--- config.mk ---
export PLATFORM = asap7
export DESIGN_NAME = fir_tap_sequencer
export DESIGN_NICKNAME = d
export VERILOG_FILES = /design/src/rtl/fir_pkg.sv /design/src/rtl/fir_accumulator.sv /design/src/rtl/fir_tap_sequencer.sv
export SDC_FILE = /design/constraint.sdc
export NUM_CORES = 1
export LEC_CHECK = 0
export BUFFER_PORTS_ARGS = -buffer_cell BUFx2_ASAP7_75t_R
export CORE_AREA = 1.2 1.2 16.5 16.7
export CORNER = BC
export CTS_CLUSTER_DIAMETER = 10
export DETAILED_ROUTE_END_ITERATION = 7
export DIE_AREA = 0 0 17.7 17.9
export GPL_TIMING_DRIVEN = 0
export PLACE_DENSITY = 0.55
export SLEW_MARGIN = 20
export SYNTH_ARGS = -nofsm -noshare
export SYNTH_HDL_FRONTEND = slang
export SYNTH_SLANG_ARGS = --single-unit
export TNS_END_PERCENT = 100
--- constraint.sdc ---
# times in ps, capacitances in fF
create_clock -name clk -period 260 [get_ports clk]
set_input_delay 13 -clock clk [delete_from_list [all_inputs] [get_ports clk]]
set_output_delay 13 -clock clk [all_outputs]
set_load 2 [all_outputs]
--- src/rtl/fir_pkg.sv ---
// fir_pkg
//   Shared definitions for the FIR tap sequencer slice: default sizing
//   constants and the sequencer state encoding.
package fir_pkg;

  localparam int DEF_WIDTH     = 16;
  localparam int DEF_TAPS      = 5;
  localparam int DEF_SEL_WIDTH = 3;
  localparam int DEF_ACC_WIDTH = 2 * DEF_WIDTH + 3;

  // IDLE  : waiting for a sample, delay line may shift
  // ISSUE : one tap operand pair per cycle to the multiplier
  // DRAIN : all taps issued, collecting remaining products
  // OUT   : result presented until downstream accepts it
  typedef enum logic [1:0] {
    IDLE  = 2'd0,
    ISSUE = 2'd1,
    DRAIN = 2'd2,
    OUT   = 2'd3
  } fir_state_t;

endpackage

--- src/rtl/fir_accumulator.sv ---
// fir_accumulator
//   Two's-complement accumulator for the FIR sequencer. The incoming
//   product is sign-extended (or truncated) to the accumulator width and
//   the sum wraps modulo 2^ACC_WIDTH, no saturation.
//
// Ports
//   clk      : clock, rising edge
//   rst      : synchronous active-high reset, clears the sum
//   clear    : synchronous clear at the start of a new sample
//   add_en   : add product into the sum this cycle
//   product  : signed multiplier result, PROD_WIDTH bits
//   acc      : signed running sum, ACC_WIDTH bits
module fir_accumulator
  import fir_pkg::*;
#(
  parameter int PROD_WIDTH = 2 * DEF_WIDTH,
  parameter int ACC_WIDTH  = DEF_ACC_WIDTH
) (
  input  logic                         clk,
  input  logic                         rst,
  input  logic                         clear,
  input  logic                         add_en,
  input  logic signed [PROD_WIDTH-1:0] product,
  output logic signed [ACC_WIDTH-1:0]  acc
);

  // Work in whichever width is larger so that sign extension happens
  // before the slice; a narrower accumulator simply keeps the low bits,
  // which is exactly modulo-2^ACC_WIDTH arithmetic.
  localparam int EXT_WIDTH = (ACC_WIDTH > PROD_WIDTH) ? ACC_WIDTH : PROD_WIDTH;

  logic signed [EXT_WIDTH-1:0] product_ext;
  logic        [ACC_WIDTH-1:0] addend;
  logic        [ACC_WIDTH-1:0] sum;

  always_comb begin
    product_ext = EXT_WIDTH'(product);
    addend      = product_ext[ACC_WIDTH-1:0];
  end

  always_ff @(posedge clk) begin
    if (rst || clear) begin
      sum <= '0;
    end else if (add_en) begin
      sum <= sum + addend;
    end
  end

  assign acc = sum;

endmodule

--- src/rtl/fir_tap_sequencer.sv ---
// fir_tap_sequencer
//   Control for a time-multiplexed FIR filter. On each accepted sample it
//   pulses shift_en to advance the external delay line, walks the tap index
//   over the coefficient/sample MUXes, and accumulates the products returned
//   by an external pipelined multiplier. Products are counted rather than
//   timed, so any multiplier latency works.
//
// Ports
//   clk           : clock, rising edge
//   rst           : synchronous active-high reset
//   in_valid      : a new sample is offered
//   in_ready      : block can accept a sample (IDLE only)
//   shift_en      : single-cycle delay line shift on sample accept
//   select        : tap index to the MUXes, holds outside ISSUE
//   mult_valid    : MUX outputs are a valid operand pair this cycle
//   product       : signed multiplier result
//   product_valid : product is valid this cycle
//   out_data      : filter output sample
//   out_valid     : out_data is valid
//   out_ready     : downstream accepts out_data
module fir_tap_sequencer
  import fir_pkg::*;
#(
  parameter int WIDTH     = DEF_WIDTH,
  parameter int TAPS      = DEF_TAPS,
  parameter int SEL_WIDTH = DEF_SEL_WIDTH,
  parameter int ACC_WIDTH = 2 * WIDTH + 3
) (
  input  logic                        clk,
  input  logic                        rst,
  input  logic                        in_valid,
  output logic                        in_ready,
  output logic                        shift_en,
  output logic [SEL_WIDTH-1:0]        select,
  output logic                        mult_valid,
  input  logic signed [2*WIDTH-1:0]   product,
  input  logic                        product_valid,
  output logic signed [ACC_WIDTH-1:0] out_data,
  output logic                        out_valid,
  input  logic                        out_ready
);

  if (SEL_WIDTH < $clog2(TAPS)) begin : g_sel_width_check
    $error("fir_tap_sequencer: SEL_WIDTH too small for TAPS");
  end

  localparam int CNT_W = $clog2(TAPS + 1);
  localparam logic [SEL_WIDTH-1:0] LAST_TAP  = SEL_WIDTH'(TAPS - 1);
  localparam logic [CNT_W-1:0]     LAST_PROD = CNT_W'(TAPS - 1);

  fir_state_t           state;
  logic [SEL_WIDTH-1:0] tap_cnt;
  logic [CNT_W-1:0]     prod_cnt;

  logic accept;
  logic collect;
  logic last_product;

  always_comb begin
    accept       = (state == IDLE) && in_valid && !rst;
    collect      = ((state == ISSUE) || (state == DRAIN)) && product_valid;
    last_product = collect && (prod_cnt == LAST_PROD);
  end

  // Sequencer. tap_cnt stops at the last tap instead of wrapping, so the
  // select output naturally holds its final value after ISSUE.
  always_ff @(posedge clk) begin
    if (rst) begin
      state    <= IDLE;
      tap_cnt  <= '0;
      prod_cnt <= '0;
    end else begin
      case (state)
        IDLE: begin
          if (in_valid) begin
            state    <= ISSUE;
            tap_cnt  <= '0;
            prod_cnt <= '0;
          end
        end
        ISSUE: begin
          if (collect) begin
            prod_cnt <= prod_cnt + CNT_W'(1);
          end
          if (tap_cnt != LAST_TAP) begin
            tap_cnt <= tap_cnt + SEL_WIDTH'(1);
          end
          // With a zero-latency multiplier the last product lands on the
          // last issue cycle, so DRAIN is skipped entirely.
          if (last_product) begin
            state <= OUT;
          end else if (tap_cnt == LAST_TAP) begin
            state <= DRAIN;
          end
        end
        DRAIN: begin
          if (collect) begin
            prod_cnt <= prod_cnt + CNT_W'(1);
          end
          if (last_product) begin
            state <= OUT;
          end
        end
        OUT: begin
          if (out_ready) begin
            state <= IDLE;
          end
        end
        default: begin
          state <= IDLE;
        end
      endcase
    end
  end

  // Handshake outputs decode the state register and are forced low while
  // reset is held, even though the state already reads IDLE then.
  always_comb begin
    in_ready   = (state == IDLE) && !rst;
    shift_en   = accept;
    mult_valid = (state == ISSUE) && !rst;
    out_valid  = (state == OUT) && !rst;
  end

  assign select = tap_cnt;

  fir_accumulator #(
    .PROD_WIDTH (2 * WIDTH),
    .ACC_WIDTH  (ACC_WIDTH)
  ) u_acc (
    .clk     (clk),
    .rst     (rst),
    .clear   (accept),
    .add_en  (collect),
    .product (product),
    .acc     (out_data)
  );

endmodule

==> impl_metrics.json, run 1 <==
{
  "worst_slew_pin_slew_ps": 65.2,
  "crit_path_frequent_cell": "AO21x1",
  "hold_path_end": "state[1]",
  "r2r_slack_ps": -11,
  "coreArea_um2": 230,
  "drcViolationCount": 0,
  "max_stage_delay_ps": 45,
  "ys_warn_count": 1,
  "status": "finished, violations left",
  "period_share": 1.04,
  "cp.arrival_ps": 311,
  "synthFlopType": "DFFHQNx1",
  "io_buffers": 71,
  "critPathKind": "flip-flop to flip-flop",
  "clkSinkCount": 43,
  "async_flop_share": 0,
  "reg2reg_depth": 12,
  "final.setup_skew_ps": 4.04,
  "final_layout_size_suffix_gt1_frac": 0.492,
  "place.gp.congestion": 0.577,
  "cts_root_buf": "BUFx4",
  "clkSlewWorstSetupHoldPaths_ps": 24,
  "globalRoute.totalOverflow": 0,
  "dieHeight_um": 17.9,
  "routedWlPerCell_um": 2.38,
  "crit_slowest_cell": "DFFHQNx1",
  "grt_max_degree": 15,
  "worstReg2RegStart": "u_acc.acc[0]",
  "avgViaCountPerCell": 7.60,
  "netlist.area_leader.share": 0.155,
  "clock_latency_ps": 47,
  "violations": "setup timing",
  "num_vias": 7094,
  "max_freq_mhz": 3690,
  "path_cells": "INVx2, AND2x4, FAx1, INVx1, MAJx2, AO21x1, AO21x2, AO21x1, AO21x1, XOR2x2, AND4x1, AO21x1",
  "hp-class": "input port to flip-flop",
  "grt_pass1_vias": 6401,
  "synth_cell_types": 42,
  "dp_hpwl_um": 1730,
  "cts_tree": "done",
  "grt_pass1_wl_um": 3360,
  "period_needed_ps": 271,
  "leakagePower_nw": 69.8,
  "synth.most_common_cell": "AND2x2",
  "cts_made_buffers": 5,
  "ant_nets": 0,
  "worstReg2RegEnd": "u_acc.acc[16]",
  "first_pass_iters": 4,
  "maxCapViolations": 0,
  "fin_ws_ps": -11.0,
  "syn_nets": 749,
  "start_util": 0.351,
  "hold_violations": 0,
  "setup_viol": 20,
  "grt_usage": 0.0826,
  "critPathCaptureType": "flip-flop",
  "num-fill-cells": 1258,
  "die_area_um2": 317,
  "whs_path_depth": 4,
  "ys_top_cells_by_count": "AND2x2, INVx1, AND3x1",
  "peakVddDrop_mv": 2.99,
  "totalWireLength_um": 2220,
  "final_nets": 858,
  "diodes": 0,
  "worstPathRequired_ps": 300,
  "slew_headroom": 0.796,
  "crit_start": "u_acc.acc[0]",
  "critPathMaxFanout": 4,
  "drt_iter0_drc": 152,
  "cts_buffer_depth": 2,
  "syn_inst": 711,
  "syn_to_final_growth_pct": 16.1,
  "ys_seq_area_frac": 0.155,
  "num_rows": 56,
  "hold_path.startpoint": "out_ready",
  "fin_util": 0.407,
  "netlist_area_um2": 80.7,
  "final-max-slew-violation-count": 0,
  "yosys_register_bits": 43,
  "synthTopCellsByArea": "DFFHQNx1, XNOR2x2, AND2x2, AND3x1, OA21x2",
  "power_density_mw_per_mm2": 12400,
  "tns_ps": -128,
  "htreeDepth": 2,
  "yosysTopAreaCell": "DFFHQNx1",
  "start_kind": "flip-flop",
  "rsz0062_at_grt": "true",
  "num_io_pins": 79,
  "die_x_um": 17.7,
  "avgSynthCellArea_um2": 0.114
}
[worst max-delay path, delay by kind of cell, from the launching register on]
kind / cells / cell delay (ps)
buffers and inverters: 2 / 21
AND/OR/NAND/NOR: 2 / 37
AO/OA/AOI/OAI: 5 / 91
adder cells (fa/ha/maj): 2 / 41
flip-flops: 1 / 45
XOR/XNOR: 1 / 26
[cell usage in the layout (no fill, tap or decap), types with 8 or more instances in the layout]
| cell type | netlist | routed |
|---|---|---|
| AND2x2 | 84 | 82 |
| AND3x1 | 59 | 57 |
| AND4x1 | 24 | 23 |
| AO21x1 | 34 | 33 |
| AO221x1 | 11 | 11 |
| AO22x1 | 13 | 13 |
| AOI211x1 | 10 | 10 |
| AOI21x1 | 9 | 9 |
| BUFx2 | 24 | 97 |
| BUFx3 | 4 | 33 |
| DFFHQNx1 | 43 | 40 |
| INVx1 | 67 | 66 |
| MAJx2 | 9 | 9 |
| NAND2x1 | 33 | 32 |
| NOR2x1 | 17 | 17 |
| NOR3x1 | 9 | 8 |
| OA211x2 | 34 | 34 |
| OA21x2 | 39 | 39 |
| OAI21x1 | 25 | 25 |
| OR2x2 | 14 | 14 |
| OR3x1 | 41 | 41 |
| OR4x1 | 9 | 9 |
| XNOR2x2 | 47 | 47 |
[power by group]
| part | internal, mW | switching [mW] |
|---|---|---|
| Combinational | 0.300 | 0.332 |
| Clock | 0.110 | 0.106 |
| Sequential | 0.291 | 0.0236 |
[what timing repair did]
action / 4_1_cts / 5_1_grt
setup endpoints to repair: 23 / 24
setup buffers: 18 / 7
resized for setup: 9 / 7
hold endpoints to repair: 8 / 0
hold buffers: 7 / 0
pin swaps: 31 / 19
[how the worst max path moves through the flow]
| stage | to | slack (ps) |
|---|---|---|
| 6_report | u_acc.acc[16] | -11 |
| 5_1_grt | u_acc.acc[16] | -19 |
| 4_1_cts | u_acc.acc[26] | -17 |
| 3_5_place_dp | u_acc.acc[27] | -23 |
| 3_3_place_gp | u_acc.acc[26] | -24 |
| 2_1_floorplan | u_acc.acc[16] | -7 |
[per-stage QoR]
step	setup WS [ps]	hold slack, ps	power, mW	cells	cell area [um2]
after floorplan	-7.43	26.8	0.821	711	80.9
after global placement	-24.1	35.6	0.934	894	89.3
after detailed placement	-22.8	35.6	0.933	894	89.3
after CTS	-17.3	0.0297	1.16	926	92.7
after global routing	-19.0	0.651	1.20	933	93.7
final	-11.0	1.16	1.16	933	93.7
[routing by layer]
metal / GRT usage / part of all wire / wire length, um / vias to the layer above
M7: 0 / 0 / 0 / -
M6: 0 / 0 / 0 / 0
M5: 0.0197 / 0.031 / 68 / 0
M4: 0.0211 / 0.082 / 183 / 63
M3: 0.161 / 0.46 / 1030 / 406
M2: 0.199 / 0.42 / 938 / 3865
M1: - / - / - / 2760
[kinds of logic (layout without fill, tap and decap cells)]
family | Yosys count | after routing | share of synthesized area
flops | 43 | 43 | 0.155
fa+ha+maj | 10 | 10 | 0.0172
compound gates | 199 | 199 | 0.301
buf+inv | 103 | 213 | 0.0701
xor+xnor | 53 | 53 | 0.106
simple gates | 303 | 303 | 0.350
[final cells by class]
class,instances,area [um2],share of cell area
well taps,112,3.27,0.0349
inverters,73,3.31,0.0353
plain buffers,29,2.32,0.0247
repair buffers,103,7.87,0.0840
multi-input cells,565,63.2,0.674
flip-flops and latches,43,12.6,0.134
clock buffers,7,1.06,0.0114
clock inverters,1,0.102,0.00109
[registers in the layout, indices dropped and copies added (netlist names)]
signal and flops:
prod_cnt 3, select 3, state 2, u_acc.acc 35
(Power assumes the default switching activity.)
==> inputs of run 2 (changes only) <==
==> constraint.sdc (replaced) <==
# times in ps, capacitances in fF
create_clock -name clk -period 260 [get_ports clk]
set_input_delay 52 -clock clk [delete_from_list [all_inputs] [get_ports clk]]
set_output_delay 52 -clock clk [all_outputs]
set_load 2 [all_outputs]
==> run 2 against run 1 <==
- the flow still finishes with violations (setup timing)
- clock power is 7% lower
- clock skew is 1.0 ps lower
- register-to-register slack hardly changed
- count of clock-buffer cells in the layout is 1 lower
- design area is 0.14% lower
==> impl_metrics.json, run 2 (same netlist as run 1, synthesis figures left out) <==
{
  "cts_buffer_depth": 2,
  "dp_hpwl_um": 1750,
  "grt_max_degree": 14,
  "period_share": 1.04,
  "hold_violations": 0,
  "layout_common_cells": "BUFx2, AND2x2, INVx1",
  "start_util": 0.351,
  "critPathMaxFanout": 4,
  "period_needed_ps": 272,
  "wl_m3_um": 1040,
  "wl_m2_um": 968,
  "cts_made_buffers": 5,
  "htreeDepth": 2,
  "critPathCaptureType": "flip-flop",
  "grt_pass1_wl_um": 3310,
  "stdcell_area_um2": 93.5,
  "drcViolationCount": 0,
  "num_vias": 6992,
  "num_io_pins": 79,
  "final_nets": 851,
  "avgViaCountPerCell": 7.56,
  "cts_root_buf": "BUFx4",
  "fin_ws_ps": -11.6,
  "leakagePower_nw": 70.1,
  "m4_wirelength_um": 153,
  "die_x_um": 17.7,
  "worst_slew_pin_slew_ps": 60.9,
  "grt_pass1_vias": 6163,
  "max_stage_delay_ps": 45,
  "dieHeight_um": 17.9,
  "hp-class": "input port to flip-flop",
  "start_kind": "flip-flop",
  "critPathKind": "flip-flop to flip-flop",
  "die_area_um2": 317,
  "largest_reg_flops": 35,
  "power_density_mw_per_mm2": 12200,
  "crit_slowest_cell": "DFFHQNx1",
  "final_common_cell": "BUFx2",
  "grt_usage": 0.0818,
  "clkSinkCount": 43,
  "num-fill-cells": 1265,
  "setup_viol": 18,
  "cp.arrival_ps": 310,
  "final_cells": 925,
  "violations": "setup timing",
  "worstPathRequired_ps": 298,
  "first_pass_iters": 4,
  "dp_cells": 894,
  "hold_buffers": 0,
  "num_rows": 56,
  "place.gp.congestion": 0.571,
  "totalWireLength_um": 2230,
  "routedWlPerCell_um": 2.41,
  "drt_iter0_drc": 187,
  "final.setup_skew_ps": 3.02,
  "final-max-slew-violation-count": 0,
  "coreArea_um2": 230,
  "max_freq_mhz": 3680,
  "clock_latency_ps": 46,
  "cts_tree": "done",
  "diodes": 0,
  "maxCapViolations": 0,
  "syn_to_final_growth_pct": 15.9,
  "io_buffers": 71,
  "rsz0062_at_grt": "true",
  "final_layout_size_suffix_gt1_frac": 0.491,
  "path_cells": "INVx2, AND2x4, FAx1, INVx1, MAJx2, AO21x1, AO21x2, AO21x1, AO21x1, XOR2x2, AND4x1, AO21x1",
  "peakVddDrop_mv": 3.39,
  "status": "finished, violations left",
  "clkSlewWorstSetupHoldPaths_ps": 22,
  "crit_path_frequent_cell": "AO21x1",
  "ant_nets": 0,
  "globalRoute.totalOverflow": 0,
  "slew_headroom": 0.810,
  "placed_area_um2": 89.5
}
## run 2: final timing paths
path | startpoint | to | slack [ps] | depth (start not counted)
hold reg to reg | u_acc.acc[30] | u_acc.acc[30] | 45 | 2
setup reg to reg | u_acc.acc[0] | u_acc.acc[16] | -12 | 12
hold / removal | rst | state[1] | 25 | 2
setup / recovery | u_acc.acc[0] | u_acc.acc[16] | -12 | 12
## run 2: cell type report
type | count | area [um2] | share of cell area
Multi-Input combinational cell | 565 | 63.5 | 0.679
Inverter | 73 | 3.32 | 0.0355
Buffer | 29 | 2.35 | 0.0251
Timing Repair Buffer | 96 | 7.48 | 0.0800
Tap cell | 112 | 3.27 | 0.0349
Sequential cell | 43 | 12.6 | 0.135
Clock buffer | 6 | 0.948 | 0.0101
Clock inverter | 1 | 0.0729 | 0.000779
## run 2: per-layer routing
metal / up-vias / share of wire / GRT usage
M1: 2745 / - / -
M2: 3823 / 0.43 / 0.199
M3: 356 / 0.46 / 0.160
M4: 62 / 0.069 / 0.0165
M5: 4 / 0.032 / 0.0212
M6: 2 / 0 / 0
M7: - / 0 / 0
## run 2: stage by stage
stage                     worst slack [ps]   util  TNS, ps  hold slack (ps)  power (mW)
after floorplan                      -7.43      -    -51.7             40.9       0.824
after detailed placement             -43.9  0.389     -754             42.8       0.936
after global routing                 -20.1  0.406     -254             22.9        1.18
final                                -11.6  0.406    -99.1             24.7        1.15
after CTS                            -15.7  0.401     -125             23.4        1.14
after global placement               -43.9  0.389     -764             42.9       0.936
## run 2: repair_timing
item,CTS,global route
resized for setup,10,9
setup endpoints to repair,21,23
cloned,0,0
pin swaps,31,28
setup buffers,18,7
## run 2: worst max-delay path: cells and delay by family, from the launching register on
kind | cells | cell delay, ps
DFF | 1 | 45
adders and majority gates | 2 | 41
and+or+nand+nor | 2 | 37
AOI/OAI and AO/OA | 5 | 92
xor gates and xnor gates | 1 | 25
buffers and inverters | 2 | 21
## run 2: report_power, final
part           switching, mW  total [mW]  internal [mW]
registers             0.0239       0.315          0.291
logic                  0.332       0.631          0.299
clock network          0.101       0.200         0.0996
==> inputs of run 3 (changes only) <==
--- a/config.mk
+++ b/config.mk
@@ -12,7 +12,6 @@
 export DETAILED_ROUTE_END_ITERATION = 7
 export DIE_AREA = 0 0 17.7 17.9
 export GPL_TIMING_DRIVEN = 0
-export PLACE_DENSITY = 0.55
 export SLEW_MARGIN = 20
 export SYNTH_ARGS = -nofsm -noshare
 export SYNTH_HDL_FRONTEND = slang
==> run 3 against run 2 <==
- the flow still finishes with violations (setup timing)
- worst setup slack improved by 0.96 ps
- fmax rose by 0.36%
- critical path type unchanged
- count of clock-buffer cells in the layout did not move
- design area fell by 0.42%
- combinational power barely moved
- sequential power barely moved
- die area did not move
- global-route usage fell by 0.30 points
- worst hold slack got worse by 0.67 ps
- largest cell class unchanged
- critical path depth did not move
==> impl_metrics.json, run 3 (same netlist as run 1, synthesis figures left out) <==
{
  "holdWs_ps": 24.0,
  "critPathMaxFanout": 4,
  "ant_nets": 0,
  "cts_tree": "done",
  "rsz0062_at_grt": "true",
  "htreeDepth": 2,
  "coreArea_um2": 230,
  "period_needed_ps": 271,
  "dieHeight_um": 17.9,
  "power_density_mw_per_mm2": 12100,
  "setup_viol": 14,
  "peakVddDrop_mv": 3.21,
  "place.gp.congestion": 0.580,
  "final.setup_skew_ps": 3.30,
  "slew_headroom": 0.805,
  "status": "finished, violations left",
  "drt_iter0_drc": 177,
  "sw_frac_of_total": 0.406,
  "clkSinkCount": 43,
  "p_switching_mw": 0.457,
  "pre_cts_slack_ps": -43.0,
  "violations": "setup timing",
  "critPathCaptureType": "flip-flop",
  "num_rows": 56,
  "globalRoute.totalOverflow": 0,
  "p_int_mw": 0.669,
  "die_x_um": 17.7,
  "drcViolationCount": 0,
  "hp-class": "input port to flip-flop",
  "dp_cells": 894,
  "worst_slew_pin_slew_ps": 62.3,
  "whs_path_depth": 2,
  "die_area_um2": 317,
  "largest_reg_flops": 35,
  "cp.arrival_ps": 309,
  "grt_usage": 0.0788,
  "multi_input_area_um2": 63.5,
  "cts_made_buffers": 5,
  "worstPathRequired_ps": 299,
  "p_comb_frac": 0.559,
  "final-seq-area_um2": 12.6,
  "diodes": 0,
  "final_layout_size_suffix_gt1_frac": 0.491,
  "num_io_pins": 79,
  "start_util": 0.351,
  "critPathKind": "flip-flop to flip-flop",
  "clkSlewWorstSetupHoldPaths_ps": 23,
  "max_freq_mhz": 3700,
  "period_share": 1.04,
  "grt_max_degree": 15,
  "grt_pass1_wl_um": 3230,
  "totalWireLength_um": 2160,
  "final_common_cell": "BUFx2",
  "hold_violations": 0,
  "maxCapViolations": 0,
  "routedWlPerCell_um": 2.34,
  "num-fill-cells": 1240,
  "hold_buffers": 0,
  "avgViaCountPerCell": 7.65,
  "seq_power_share": 0.280,
  "cts_buffer_depth": 2,
  "first_pass_iters": 5,
  "io_buffers": 71,
  "num_vias": 7072,
  "layout_common_cells": "BUFx2, AND2x2, INVx1",
  "clock_latency_ps": 46,
  "final_cells": 925,
  "fin_ws_ps": -10.6,
  "start_kind": "flip-flop",
  "cts_root_buf": "BUFx4",
  "final_nets": 850,
  "syn_to_final_growth_pct": 15.4,
  "clockPowerShare": 0.161,
  "final-max-slew-violation-count": 0,
  "leakagePower_nw": 69.7,
  "grt_pass1_vias": 6168,
  "reg2reg_depth": 12,
  "dp_hpwl_um": 1700
}
==> run 3: cell count changes in the layout (fill, tap and decap cells not counted) <==
cell    change
AND2x2      +1
AND2x4      -1
AO21x1      -1
AO21x2      +1
BUFx12      +1
BUFx24      -1
BUFx3       +2
BUFx4f      -1
BUFx6f      -2
INVx1       +1
INVx2       -1
INVx5       +1
==> run 3: cell type report <==
cell class,instances,area share
Multi-Input combinational cell,565,0.681
Sequential cell,43,0.135
Timing Repair Buffer,95,0.0781
Inverter,73,0.0355
Tap cell,112,0.0351
Buffer,29,0.0249
Clock buffer,6,0.00798
Clock inverter,2,0.00188
==> run 3: power groups by stage <==
stage | Combinational [mW] | Sequential (mW) | Clock [mW]
after detailed placement | 0.606 | 0.327 | 0
after global placement | 0.606 | 0.326 | 0
after global routing | 0.655 | 0.317 | 0.191
final | 0.630 | 0.315 | 0.182
after floorplan | 0.500 | 0.324 | 0
after CTS | 0.621 | 0.315 | 0.184
==> run 3: stage by stage <==
| step | total power, mW | cell area (um2) | setup TNS, ps | util |
|---|---|---|---|---|
| after CTS | 1.12 | 92.0 | -94.3 | 0.400 |
| final | 1.13 | 93.2 | -88.9 | 0.405 |
| after floorplan | 0.824 | 81.1 | -51.7 | - |
| after detailed placement | 0.933 | 89.5 | -737 | 0.389 |
| after global placement | 0.932 | 89.5 | -721 | 0.389 |
| after global routing | 1.16 | 93.2 | -234 | 0.405 |
==> run 3: routing by layer <==
layer	vias to the layer above	track usage	routed length [um]	part of all wire
M1	2743	-	-	-
M2	3909	0.194	936	0.43
M3	368	0.153	1010	0.47
M4	48	0.0174	168	0.078
M5	4	0.0163	49	0.023
M6	0	0	0	0
M7	-	0	0	0
==> run 3: final timing paths <==
kind | start | end | slack, ps
max | u_acc.acc[0] | u_acc.acc[16] | -11
min | rst | state[0] | 24
max reg2reg | u_acc.acc[0] | u_acc.acc[16] | -11
min reg2reg | u_acc.acc[30] | u_acc.acc[30] | 44
==> run 3: repair_timing <==
item                                    in CTS  in global routing
setup buffers                               14                 10
resized for setup                           10                  8
endpoints found under the setup margin      22                 23
pin swaps                                   23                 17
==> run 3: worst max-delay path, cell delays in order (launching register included) <==
cell	delay, ps
DFFHQNx1	45
INVx2	10
AND2x4	15
FAx1	18
INVx1	11
MAJx2	22
AO21x1	17
AO21x2	25
AO21x1	20
AO21x1	18
XOR2x2	26
AND4x1	22
AO21x1	12
